<file path="config.mk">
export PLATFORM = ihp-sg13g2
export DESIGN_NAME = puf_challenge_sequencer
export DESIGN_NICKNAME = d
export VERILOG_FILES = /design/src/rtl/puf_pkg.sv /design/src/rtl/puf_resp_fifo.sv /design/src/rtl/puf_challenge_sequencer.sv
export SDC_FILE = /design/constraint.sdc
export NUM_CORES = 1
export LEC_CHECK = 0
export CAP_MARGIN = 20
export CORE_MARGIN = 30
export CORE_UTILIZATION = 55
export DETAILED_ROUTE_END_ITERATION = 16
export DONT_BUFFER_PORTS = 1
export PLACE_DENSITY_LB_ADDON = 0.1
export REMOVE_ABC_BUFFERS = 1
export SLEW_MARGIN = 30
export SYNTH_ARGS = -nofsm -noshare
export SYNTH_HDL_FRONTEND = slang
export SYNTH_SLANG_ARGS = --single-unit
</file>
<file path="constraint.sdc">
create_clock -name clock -period 2.8 [get_ports clock]
set_input_delay 0 -clock clock [delete_from_list [all_inputs] [get_ports clock]]
set_output_delay 0 -clock clock [all_outputs]
set_load 0.1 [all_outputs]
</file>
<file path="src/rtl/puf_pkg.sv">
// Shared widths, record layout and sequencer state encoding for the PUF challenge sequencer.
package puf_pkg;

  localparam int unsigned PUF_WIDTH  = 8;
  localparam int unsigned CHAL_WIDTH = 8;

  // Record layout: {timeout_flag, challenge, response}
  localparam int unsigned RESP_LSB   = 0;
  localparam int unsigned CHAL_LSB   = RESP_LSB + PUF_WIDTH;
  localparam int unsigned TFLAG_BIT  = CHAL_LSB + CHAL_WIDTH;
  localparam int unsigned REC_WIDTH  = TFLAG_BIT + 1;

  typedef enum logic [2:0] {
    StIdle    = 3'd0,
    StSettle  = 3'd1,
    StMeasure = 3'd2,
    StCapture = 3'd3,
    StNext    = 3'd4
  } seq_state_e;

  function automatic logic [REC_WIDTH-1:0] pack_record(input logic                  tflag,
                                                       input logic [CHAL_WIDTH-1:0] chal,
                                                       input logic [PUF_WIDTH-1:0]  resp);
    logic [REC_WIDTH-1:0] rec;
    rec                           = '0;
    rec[TFLAG_BIT]                = tflag;
    rec[CHAL_LSB +: CHAL_WIDTH]   = chal;
    rec[RESP_LSB +: PUF_WIDTH]    = resp;
    return rec;
  endfunction

endpackage

</file>
<file path="src/rtl/puf_resp_fifo.sv">
// First-word-fall-through FIFO holding measurement records; a pop frees space for a
// same-cycle push even when full.
module puf_resp_fifo #(
  parameter int unsigned Width = 17,
  parameter int unsigned Depth = 4
) (
  input  logic             clk_i,
  input  logic             rst_i,
  input  logic             push_i,
  input  logic [Width-1:0] wdata_i,
  input  logic             pop_i,
  output logic             full_o,
  output logic             empty_o,
  output logic [Width-1:0] rdata_o
);

  localparam int unsigned Aw = (Depth > 1) ? $clog2(Depth) : 1;

  // One extra pointer bit distinguishes full from empty.
  logic [Aw:0]      wr_ptr_q, rd_ptr_q;
  logic [Width-1:0] mem_q [Depth];
  logic             do_push, do_pop;

  assign empty_o = (wr_ptr_q == rd_ptr_q);
  assign full_o  = (wr_ptr_q[Aw] != rd_ptr_q[Aw]) && (wr_ptr_q[Aw-1:0] == rd_ptr_q[Aw-1:0]);
  assign do_pop  = pop_i && !empty_o;
  assign do_push = push_i && (!full_o || do_pop);
  assign rdata_o = empty_o ? '0 : mem_q[rd_ptr_q[Aw-1:0]];

  always_ff @(posedge clk_i or posedge rst_i) begin
    if (rst_i) begin
      wr_ptr_q <= '0;
      rd_ptr_q <= '0;
    end else begin
      if (do_push) wr_ptr_q <= wr_ptr_q + 1'b1;
      if (do_pop)  rd_ptr_q <= rd_ptr_q + 1'b1;
    end
  end

  always_ff @(posedge clk_i) begin
    if (do_push) mem_q[wr_ptr_q[Aw-1:0]] <= wdata_i;
  end

endmodule

</file>
<file path="src/rtl/puf_challenge_sequencer.sv">
// Sweeps a challenge range over the PUF array, times each measurement and queues
// {timeout, challenge, response} records for the host link.
module puf_challenge_sequencer
  import puf_pkg::*;
#(
  parameter logic [31:0] ENABLE_MASK    = 32'hFFFF_FFFF,
  parameter int unsigned SETTLE_CYCLES  = 16,
  parameter int unsigned TIMEOUT_CYCLES = 65535,
  parameter int unsigned FIFO_DEPTH     = 4
) (
  input  logic                  clock,
  input  logic                  computer_reset,
  input  logic                  start,
  input  logic [CHAL_WIDTH-1:0] first_challenge,
  input  logic [8:0]            num_challenges,
  output logic                  busy,
  output logic                  sweep_done,
  output logic [CHAL_WIDTH-1:0] puf_challenge,
  output logic [31:0]           puf_enable,
  input  logic [PUF_WIDTH-1:0]  puf_out,
  input  logic                  puf_all_done,
  output logic                  resp_valid,
  input  logic                  resp_ready,
  output logic [REC_WIDTH-1:0]  resp_data
);

  localparam int unsigned CntMax = (SETTLE_CYCLES > TIMEOUT_CYCLES) ? SETTLE_CYCLES
                                                                    : TIMEOUT_CYCLES;
  localparam int unsigned CntW   = $clog2(CntMax + 1);
  localparam logic [CntW-1:0] SettleLast  = CntW'(SETTLE_CYCLES - 1);
  localparam logic [CntW-1:0] TimeoutLast = CntW'(TIMEOUT_CYCLES - 1);

  seq_state_e            state_q;
  logic [CHAL_WIDTH-1:0] cur_q;
  logic [8:0]            rem_q;
  logic [CntW-1:0]       cnt_q;
  logic                  tflag_q;
  logic                  busy_q;
  logic                  done_q;
  logic [31:0]           enable_q;

  logic                  fifo_full, fifo_empty;
  logic                  fifo_pop, fifo_push, capture_go;
  logic [REC_WIDTH-1:0]  fifo_wdata;

  assign fifo_pop   = resp_valid && resp_ready;
  assign fifo_push  = (state_q == StCapture);
  // Must agree with the FIFO's own accept rule so the FSM never drops a record.
  assign capture_go = fifo_push && (!fifo_full || fifo_pop);
  assign fifo_wdata = pack_record(tflag_q, cur_q, puf_out);

  always_ff @(posedge clock or posedge computer_reset) begin
    if (computer_reset) begin
      state_q  <= StIdle;
      cur_q    <= '0;
      rem_q    <= '0;
      cnt_q    <= '0;
      tflag_q  <= 1'b0;
      busy_q   <= 1'b0;
      done_q   <= 1'b0;
      enable_q <= '0;
    end else begin
      done_q <= 1'b0;
      unique case (state_q)
        StIdle: begin
          if (start) begin
            cur_q   <= first_challenge;
            rem_q   <= (num_challenges == '0) ? 9'd256 : num_challenges;
            cnt_q   <= '0;
            busy_q  <= 1'b1;
            state_q <= StSettle;
          end
        end
        StSettle: begin
          // Hold here while all_done is stuck high; there is no timeout in settle.
          if (cnt_q == SettleLast) begin
            if (!puf_all_done) begin
              cnt_q    <= '0;
              enable_q <= ENABLE_MASK;
              state_q  <= StMeasure;
            end
          end else begin
            cnt_q <= cnt_q + 1'b1;
          end
        end
        StMeasure: begin
          if (puf_all_done) begin
            tflag_q <= 1'b0;
            state_q <= StCapture;
          end else if (cnt_q == TimeoutLast) begin
            tflag_q <= 1'b1;
            state_q <= StCapture;
          end else begin
            cnt_q <= cnt_q + 1'b1;
          end
        end
        StCapture: begin
          if (capture_go) begin
            enable_q <= '0;
            state_q  <= StNext;
          end
        end
        StNext: begin
          if (rem_q == 9'd1) begin
            done_q  <= 1'b1;
            busy_q  <= 1'b0;
            state_q <= StIdle;
          end else begin
            cur_q   <= cur_q + 1'b1;
            rem_q   <= rem_q - 1'b1;
            cnt_q   <= '0;
            state_q <= StSettle;
          end
        end
        default: state_q <= StIdle;
      endcase
    end
  end

  puf_resp_fifo #(
    .Width (REC_WIDTH),
    .Depth (FIFO_DEPTH)
  ) u_resp_fifo (
    .clk_i   (clock),
    .rst_i   (computer_reset),
    .push_i  (fifo_push),
    .wdata_i (fifo_wdata),
    .pop_i   (fifo_pop),
    .full_o  (fifo_full),
    .empty_o (fifo_empty),
    .rdata_o (resp_data)
  );

  assign resp_valid    = !fifo_empty;
  assign busy          = busy_q;
  assign sweep_done    = done_q;
  assign puf_challenge = cur_q;
  assign puf_enable    = enable_q;

endmodule
</file>
==> results of run 1 <==
[per-stage QoR]
| step | hold WS [ns] | utilization, % | worst slack [ns] | instances | area, um2 |
|---|---|---|---|---|---|
| 2_1_floorplan | 0.0791 | - | -6.98 | 547 | 10600 |
| 3_3_place_gp | 0.100 | 56.2 | 0.993 | 593 | 11000 |
| 3_5_place_dp | 0.100 | 56.2 | 0.946 | 593 | 11000 |
| 4_1_cts | 0.0329 | 66.7 | 0.840 | 685 | 13100 |
| 5_1_grt | 0.0598 | 66.7 | 0.736 | 685 | 13100 |
| 6_report | 0.0497 | 66.7 | 0.858 | 685 | 13100 |
[state kept, by name, indices dropped and copies added (netlist names)]
name,flops
u_resp_fifo.mem_q,68
cnt_q,16
rem_q,9
puf_challenge,8
state_q,3
u_resp_fifo.rd_ptr_q,3
u_resp_fifo.wr_ptr_q,3
busy,1
puf_enable,1
sweep_done,1
tflag_q,1
[cell usage in the layout, fill, tap and decap left out]
cell and count:
a21o_1 15, a21oi_1 26, a21oi_2 7, a221oi_1 2, a22oi_1 11, and2_1 27
and4_1 2, buf_1 40, buf_16 16, buf_2 1, buf_4 2, buf_8 36
dfrbpq_1 113, dfrbpq_2 1, dlygate4sd3_1 29, inv_1 36, mux2_1 66, mux4_1 17
nand2_1 30, nand2_2 1, nand2b_1 6, nand3_1 19, nand3b_1 1, nand4_1 7
nor2_1 21, nor2_2 3, nor2b_1 4, nor2b_2 1, nor3_1 5, nor3_2 2
nor4_1 12, nor4_2 3, o21ai_1 39, or2_1 2, or3_1 1, or4_1 2
tiehi 68, xnor2_1 6, xor2_1 5
[metal layers]
layer / global-route usage, % / vias to the layer above / part of all wire, %
Metal5: 0 / - / 0
Metal4: 0.0111 / 0 / 1.2
Metal1: - / 2217 / -
Metal2: 15.9 / 1963 / 54
Metal3: 10.9 / 41 / 45
[layout make-up]
type,instances,area [um2],share of cell area (%)
Clock buffer,49,1500,11.5
Clock inverter,14,76.2,0.583
Inverter,22,120,0.916
Multi-Input combinational cell,343,4420,33.8
Sequential cell,114,5590,42.7
Tie cell,68,494,3.77
Timing Repair Buffer,75,873,6.67
[logic make-up (layout without fill, tap and decap cells)]
| kind of cell | Yosys count | after routing | synth area share (%) |
|---|---|---|---|
| DFF | 114 | 114 | 51.3 |
| muxes | 83 | 83 | 16.9 |
| xor gates and xnor gates | 11 | 11 | 1.47 |
| and+or+nand+nor | 149 | 149 | 12.7 |
| AOI/OAI and AO/OA | 100 | 100 | 9.46 |
| other | 1 | 68 | 0.0666 |
| buffers and inverters | 96 | 160 | 8.05 |
[worst max-delay path: cells and delay by family (launching register included)]
family / cells / cell delay [ns]
simple gates: 3 / 0.60
buf+inv: 2 / 0.47
flops: 1 / 0.31
xor+xnor: 1 / 0.20
[power by group]
group          switching [uW]  internal [uW]  total [uW]
registers                 424           2770        3200
clock network             671           1700        2380
logic                    1430            640        2070
[timing repair]
action / 4_1_cts / 5_1_grt
endpoints found under the hold margin: 66 / 0
hold buffers: 29 / 0
setup buffers: 0 / 0
[worst max path at each step]
stage                                                   start                                  to  slack [ns]  cells after the start
after floorplan                    puf_enable[30]$_DFFE_PP0P_          puf_enable[30]$_DFFE_PP0P_       -6.98                      2
after global placement    u_resp_fifo.rd_ptr_q[0]$_DFFE_PP0P_  u_resp_fifo.mem_q[3][15]$_DFFE_PP_        0.99                      7
after detailed placement               state_q[2]$_DFFE_PP0P_                cnt_q[3]$_DFFE_PP0P_        0.95                      8
after CTS                 u_resp_fifo.rd_ptr_q[0]$_DFFE_PP0P_                       resp_data[15]        0.84                      6
after global routing      u_resp_fifo.rd_ptr_q[0]$_DFFE_PP0P_                       resp_data[15]        0.74                      6
final                     u_resp_fifo.rd_ptr_q[0]$_DFFE_PP0P_                       resp_data[15]        0.86                      6
==> impl_metrics.json, run 1 <==
{
  "hold_start": "start",
  "synth_ff_type": "dfrbpq_1",
  "required_ns": 2.80,
  "power.density_mw_per_mm2": 584,
  "tapCellCount": 0,
  "num_io_pins": 90,
  "start_util_pct": 55.6,
  "io_buffers": 0,
  "dieHeight_um": 201,
  "globalRoute.totalOverflow": 0,
  "hold-path-cell-count": 4,
  "fin_crit_sh_pct": 69.4,
  "hpwl_um": 14200,
  "violations": "max-fanout violations",
  "first_global_vias": 4586,
  "crit_type": "register to output pin",
  "clockBufferDepth": 3,
  "fill_cells": 872,
  "grtUsageTotal_pct": 6.57,
  "cts_resized": 0,
  "synth_cell_types": 37,
  "slew-limit-headroom_pct": 67.2,
  "fin_tns_setup_ns": 0,
  "drc_errors": 0,
  "setup_viol": 0,
  "wl_metal2_um": 10500,
  "cts_tree": "built",
  "cp_data_arrival_time_ns": 1.94,
  "clock_skew_ns": 0.0103,
  "yosysMostFrequentCell": "dfrbpq_1",
  "crit_chain": "xor2_1, nor2_1, nand2_1, buf_2, buf_1, and2_1",
  "yosys_register_bits": 114,
  "core.rowCount": 37,
  "hp-class": "input port to register",
  "maxCapViolations": 0,
  "antenna_found_initial": 0,
  "finalCriticalPeriod_ns": 1.94,
  "nets": 703,
  "num_antenna_cells": 0,
  "yosysTopAreaCellShare_pct": 51.3,
  "htree_levels": 5,
  "status": "finished with violations",
  "cp_slowest_cell": "and2_1",
  "drt.antenna.violating_nets": 0,
  "floorplan.die_area_mm2": 0.0403,
  "gp_congestion": 0.513,
  "ir_worst_vdd_mv": 7.84,
  "p_leak_uw": 0.512,
  "area_delta_synth_final_pct": 20.1,
  "r2r-start": "state_q[2]$_DFFE_PP0P_",
  "holdPathEnd": "cnt_q[4]$_DFFE_PP0P_",
  "endpoint_kind": "output pin",
  "synth.largest_area_cell": "dfrbpq_1",
  "wire_per_inst_um": 28.4,
  "tightest_slew_ns": 0.824,
  "cts.clk_slew.worst_paths_ns": 0.03,
  "synthTopCellsByArea": "dfrbpq_1 (51%), mux2_1 (11%), mux4_1 (5.9%)",
  "maxSlewViolCount": 0,
  "cts.sinks": 114,
  "reg2reg_slack_ns": 0.92,
  "drive_above_1_share_pct": 10.7,
  "drt_pass1_iterations": 4,
  "routed-wl-metal4_um": 227,
  "r2r-end": "cnt_q[3]$_DFFE_PP0P_",
  "synth.cell_area_mm2": 0.0109,
  "grt_max_degree": 17,
  "dr.first_iter.drc_count": 129,
  "rr_worst_depth": 8,
  "syn_area_per_cell_um2": 19.7,
  "ys_warn_count": 1,
  "fmax_mhz": 515,
  "rsz0062_at_grt": "no",
  "insertion_delay_ns": 0.36,
  "hold_viol": 0,
  "routed_wl_um": 19500,
  "synthCells": 554,
  "core_mm2": 0.0196,
  "die_x_um": 201,
  "synth_seq_area_share_pct": 51.3,
  "viasPerCell": 6.16,
  "slowest_delay_ns": 0.39,
  "wl_metal3_um": 8730,
  "drv_fanout": 1,
  "cp_max_fo": 8,
  "root_buffer": "buf_8",
  "grt_pass1_wl_um": 30300,
  "total_power_uw": 7640,
  "ys_top_cells_by_count": "dfrbpq_1 (114), mux2_1 (66), buf_1 (51), o21ai_1 (39), nand2_1 (30)",
  "start_kind": "register",
  "cts-buffers-inserted": 49,
  "num_vias": 4221
}
Power figures use the tool's default switching activity.
==> inputs of run 2 (changes only) <==
Clock period 2.8 ns to 1.85 ns, I/O delays scaled along.
==> impl_metrics.json, run 2 (synthesis results as in run 1) <==
{
  "nets": 733,
  "grtUsageTotal_pct": 6.55,
  "fin_tns_setup_ns": 0,
  "p_sw_share_pct": 32.5,
  "num_vias": 4346,
  "fmax_mhz": 578,
  "clock_skew_ns": 0.00509,
  "endpoint_kind": "output pin",
  "hpwl_um": 14300,
  "cts.clk_slew.worst_paths_ns": 0.02,
  "insertion_delay_ns": 0.36,
  "p_int_uw": 7960,
  "post-cts-setup-buffer-count": 0,
  "start_util_pct": 55.6,
  "rsz0062_at_grt": "no",
  "setup_viol": 0,
  "cts_tree": "built",
  "drv_fanout": 1,
  "p_leak_uw": 0.497,
  "io_buffers": 0,
  "htree_levels": 5,
  "num_io_pins": 90,
  "seqPwrFrac_pct": 38.6,
  "crit_type": "register to output pin",
  "mostFrequentLayoutCells": "dfrbpq_1 (113), tiehi (68), mux2_1 (66)",
  "wire_per_inst_um": 27.0,
  "cts.sinks": 114,
  "power.density_mw_per_mm2": 870,
  "tightest_slew_ns": 0.713,
  "antenna_found_initial": 0,
  "p_switching_uw": 3830,
  "start_kind": "register",
  "cp_data_arrival_time_ns": 1.73,
  "drc_errors": 0,
  "maxCapViolations": 0,
  "root_buffer": "buf_8",
  "drt.antenna.violating_nets": 0,
  "gp_congestion": 0.513,
  "cp_max_fo": 8,
  "globalRoute.totalOverflow": 0,
  "grt_pass1_wl_um": 30400,
  "worst_slack_ns": 0.121,
  "finalCriticalPeriod_ns": 1.73,
  "grt_use_metal2_pct": 16.5,
  "hold_viol": 0,
  "combPwrFrac_pct": 31.1,
  "first_global_vias": 4654,
  "status": "finished with violations",
  "cts-buffers-inserted": 49,
  "fin_util_pct": 69.1,
  "area_delta_synth_final_pct": 24.4,
  "grt_use_metal3_pct": 10.3,
  "place_ws_ns": 0.243,
  "largest_reg_flops": 68,
  "core.rowCount": 37,
  "hp-class": "input port to register",
  "routed_wl_um": 19300,
  "maxSlewViolCount": 0,
  "final_area_mm2": 0.0136,
  "tapCellCount": 0,
  "busiest_layer": "Metal2",
  "die_x_um": 201,
  "required_ns": 1.85,
  "drive_above_1_share_pct": 13.0,
  "drt_pass1_iterations": 4,
  "dieHeight_um": 201,
  "viasPerCell": 6.08,
  "fin_crit_sh_pct": 93.5,
  "ir_worst_vdd_mv": 23.8,
  "layout_commonest_cell": "dfrbpq_1",
  "grt_max_degree": 17,
  "grt_use_metal4_pct": 0.0445,
  "core_mm2": 0.0196,
  "power_frac_clock_pct": 30.3,
  "total_power_uw": 11800,
  "num_antenna_cells": 0,
  "placedInstanceArea_mm2": 0.0115,
  "violations": "max-fanout violations",
  "dr.first_iter.drc_count": 194,
  "floorplan.die_area_mm2": 0.0403,
  "clockBufferDepth": 3,
  "slew-limit-headroom_pct": 71.6
}
-- run 2: cell types whose count changed in the layout (fill, tap and decap cells not counted) --
cell and delta:
buf_2 +3, buf_1 +10, buf_4 +5, buf_8 +11, buf_16 +1
-- run 2: layer usage --
metal   up-vias  wire length, um  part of all wire, %
Metal1     2271                -                    -
Metal2     2013            10500                   54
Metal3       62             8490                   44
Metal4        0              308                  1.6
Metal5        -                0                    0
-- run 2: metrics by stage --
stage          hold WS [ns]  std cells
6_report             0.0436        715
5_1_grt              0.0659        715
4_1_cts              0.0264        715
3_5_place_dp         0.0878        623
3_3_place_gp         0.0891        623
2_1_floorplan        0.0791        547
-- run 2: worst paths after layout --
path,cells past startpoint,to,startpoint,slack [ns]
setup / recovery,5,resp_data[0],u_resp_fifo.rd_ptr_q[0]$_DFFE_PP0P_,0.12
hold / removal,4,cnt_q[4]$_DFFE_PP0P_,start,0.04
setup reg to reg,8,puf_challenge[1]$_DFFE_PP0P_,rem_q[4]$_DFFE_PP0P_,0.22
hold reg to reg,2,u_resp_fifo.mem_q[3][16]$_DFFE_PP_,u_resp_fifo.mem_q[3][16]$_DFFE_PP_,0.28
max in group asynchronous,4,tflag_q$_DFFE_PP0P_,computer_reset,1.07
min in group asynchronous,2,rem_q[1]$_DFFE_PP0P_,computer_reset,0.21
-- run 2: layout make-up --
| type | instances | area [um2] |
|---|---|---|
| Tie cell | 68 | 494 |
| Multi-Input combinational cell | 343 | 4420 |
| Sequential cell | 114 | 5590 |
| Timing Repair Buffer | 105 | 1350 |
| Clock inverter | 14 | 76.2 |
| Clock buffer | 49 | 1500 |
| Inverter | 22 | 120 |
| Fill cell | 846 | 6050 |
-- run 2: worst max-delay path, cell delays in order (launching register included) --
cell and delay, ns:
dfrbpq_1 0.18, buf_1 0.33, buf_1 0.34, mux4_1 0.30, and2_1 0.08, buf_4 0.13
-- run 2: power by group through the flow --
stage               combinational, uW  clock [uW]  sequential [uW]
floorplan                        1590           0             5030
global placement                 3610           0             4550
detailed placement               3630           0             4580
CTS                              3690        3600             4560
global route                     3850        3730             4610
finish                           3670        3570             4550
-- run 2: what timing repair did --
item                                   4_1_cts  5_1_grt
setup endpoints to repair                    0        4
endpoints found under the hold margin       64        0
hold buffers                                29        0
resized for setup                            0        1
==> inputs of run 3 (changes only) <==
--- a/config.mk
+++ b/config.mk
@@ -10,2 +10,3 @@
 export CORE_UTILIZATION = 55
+export CTS_BUF_LIST = sg13g2_buf_8
 export DETAILED_ROUTE_END_ITERATION = 16
==> constraint.sdc (replaced) <==
create_clock -name clock -period 1.85 [get_ports clock]
set_input_delay 0.0925 -clock clock [delete_from_list [all_inputs] [get_ports clock]]
set_output_delay 0.0925 -clock clock [all_outputs]
set_load 0.1 [all_outputs]
==> impl_metrics.json, run 3 (synthesis results as in run 1) <==
{
  "cp_max_fo": 8,
  "hpwl_um": 14500,
  "drc_errors": 0,
  "mostFrequentLayoutCells": "dfrbpq_1 (113), buf_8 (68), tiehi (68)",
  "finalCriticalPeriod_ns": 1.76,
  "drt.antenna.violating_nets": 0,
  "io_buffers": 0,
  "floorplan.die_area_mm2": 0.0403,
  "grt_pass1_wl_um": 30400,
  "globalRoute.totalOverflow": 0,
  "clockBufferDepth": 3,
  "wire_per_inst_um": 27.3,
  "placedInstanceArea_mm2": 0.0116,
  "cts-buffers-inserted": 49,
  "dr.first_iter.drc_count": 167,
  "layout.cells.non_filler": 713,
  "first_global_vias": 4616,
  "root_buffer": "buf_8",
  "cts.clk_slew.worst_paths_ns": 0.02,
  "num_io_pins": 90,
  "cts.sinks": 114,
  "cp_data_arrival_time_ns": 1.67,
  "tightest_slew_ns": 0.588,
  "drt_pass1_iterations": 4,
  "gp_congestion": 0.515,
  "drv_fanout": 1,
  "post-cts-setup-buffer-count": 0,
  "cts_tree": "built",
  "viasPerCell": 6.10,
  "nets": 731,
  "crit_type": "register to output pin",
  "maxSlewViolCount": 0,
  "endpoint_kind": "output pin",
  "place_inst": 623,
  "routed_wl_um": 19500,
  "status": "finished with violations",
  "grtUsageTotal_pct": 6.59,
  "layout_commonest_cell": "dfrbpq_1",
  "core_mm2": 0.0196,
  "hold_viol": 0,
  "start_kind": "register",
  "antenna_found_initial": 0,
  "area_delta_synth_final_pct": 21.7,
  "num_vias": 4348,
  "tapCellCount": 0,
  "final_area_mm2": 0.0132,
  "core.rowCount": 37,
  "r2r-end": "cnt_q[5]$_DFFE_PP0P_",
  "htree_levels": 5,
  "ir_worst_vdd_mv": 14.9,
  "hold-path-cell-count": 3,
  "largest_reg_flops": 68,
  "dieHeight_um": 201,
  "insertion_delay_ns": 0.30,
  "fmax_mhz": 569,
  "reg2reg_slack_ns": 0.17,
  "rsz0062_at_grt": "no",
  "num_antenna_cells": 0,
  "fin_crit_sh_pct": 95.1,
  "grt_max_degree": 17,
  "start_util_pct": 55.6,
  "power.density_mw_per_mm2": 842,
  "clock_skew_ns": 0.00941,
  "required_ns": 1.76,
  "drive_above_1_share_pct": 13.2,
  "slew-limit-headroom_pct": 76.5,
  "hp-class": "input port to register",
  "hold_start": "num_challenges[8]",
  "die_x_um": 201,
  "setup_viol": 0,
  "fill_cells": 904,
  "maxCapViolations": 0,
  "violations": "max-fanout violations",
  "p_leak_uw": 0.499,
  "rr_worst_depth": 8,
  "r2r-start": "rem_q[4]$_DFFE_PP0P_",
  "holdPathEnd": "rem_q[8]$_DFFE_PP0P_"
}
==> run 3: changes by cell type in the layout (fill, tap and decap cells not counted) <==
cell / delta
buf_8: +21
buf_16: -15
buf_4: -6
dlygate4sd3_1: -2
buf_1: -1
buf_2: +1
==> run 3: area by class of cell <==
| class | count | area, um2 | share of cell area [%] |
|---|---|---|---|
| clock buffer | 49 | 1160 | 8.72 |
| clock inverter | 14 | 76.2 | 0.575 |
| sequential | 114 | 5590 | 42.2 |
| timing repair buffer | 103 | 1400 | 10.5 |
| multi-input combinational | 343 | 4420 | 33.4 |
| inverter | 22 | 120 | 0.904 |
| tie | 68 | 494 | 3.73 |
==> run 3: stage by stage <==
| step | total power (uW) | setup WS (ns) | hold WS (ns) | setup TNS (ns) | utilization, % |
|---|---|---|---|---|---|
| 2_1_floorplan | 6610 | -7.93 | 0.172 | -263.25 | - |
| 3_3_place_gp | 8230 | 0.270 | 0.181 | 0 | 59.0 |
| 3_5_place_dp | 8300 | 0.196 | 0.181 | 0 | 59.0 |
| 4_1_cts | 11200 | 0.0600 | 0.0165 | 0 | 67.6 |
| 5_1_grt | 11500 | 0.00765 | 0.0280 | 0 | 67.6 |
| 6_report | 11200 | 0.0913 | 0.0395 | 0 | 67.6 |
==> run 3: worst max-delay path, cell delays in order (launching register included) <==
cell and delay [ns]:
dfrbpq_1 0.19, buf_1 0.32, buf_1 0.35, mux4_1 0.30, and2_1 0.08, buf_4 0.13
==> run 3: worst max path at each step <==
stage	start	to	slack, ns	cells after the start
floorplan	puf_enable[30]$_DFFE_PP0P_	puf_enable[30]$_DFFE_PP0P_	-7.93	2
global placement	state_q[1]$_DFFE_PP0P_	u_resp_fifo.mem_q[0][15]$_DFFE_PP_	0.27	6
detailed placement	rem_q[4]$_DFFE_PP0P_	cnt_q[5]$_DFFE_PP0P_	0.20	8
CTS	u_resp_fifo.rd_ptr_q[0]$_DFFE_PP0P_	resp_data[6]	0.06	5
global route	u_resp_fifo.rd_ptr_q[0]$_DFFE_PP0P_	resp_data[6]	0.008	5
finish	u_resp_fifo.rd_ptr_q[0]$_DFFE_PP0P_	resp_data[1]	0.09	5
==> run 3: per-layer routing <==
metal   global-route usage [%]  wire length, um  up-vias
Metal1                       -                -     2273
Metal2                    16.7            10700     2020
Metal3                    10.3             8490       53
Metal4                       0              262        2
Metal5                       0                1        -
==> run 3: timing repair <==
action / CTS / global route
endpoints found under the hold margin: 56 / 0
resized for setup: 1 / 0
hold buffers: 27 / 0
endpoints found under the setup margin: 1 / 0
==> run 3: power by group <==
group	total, uW	internal [uW]	switching (uW)
Clock	2850	1950	894
Sequential	4550	4200	353
Combinational	3760	1250	2510
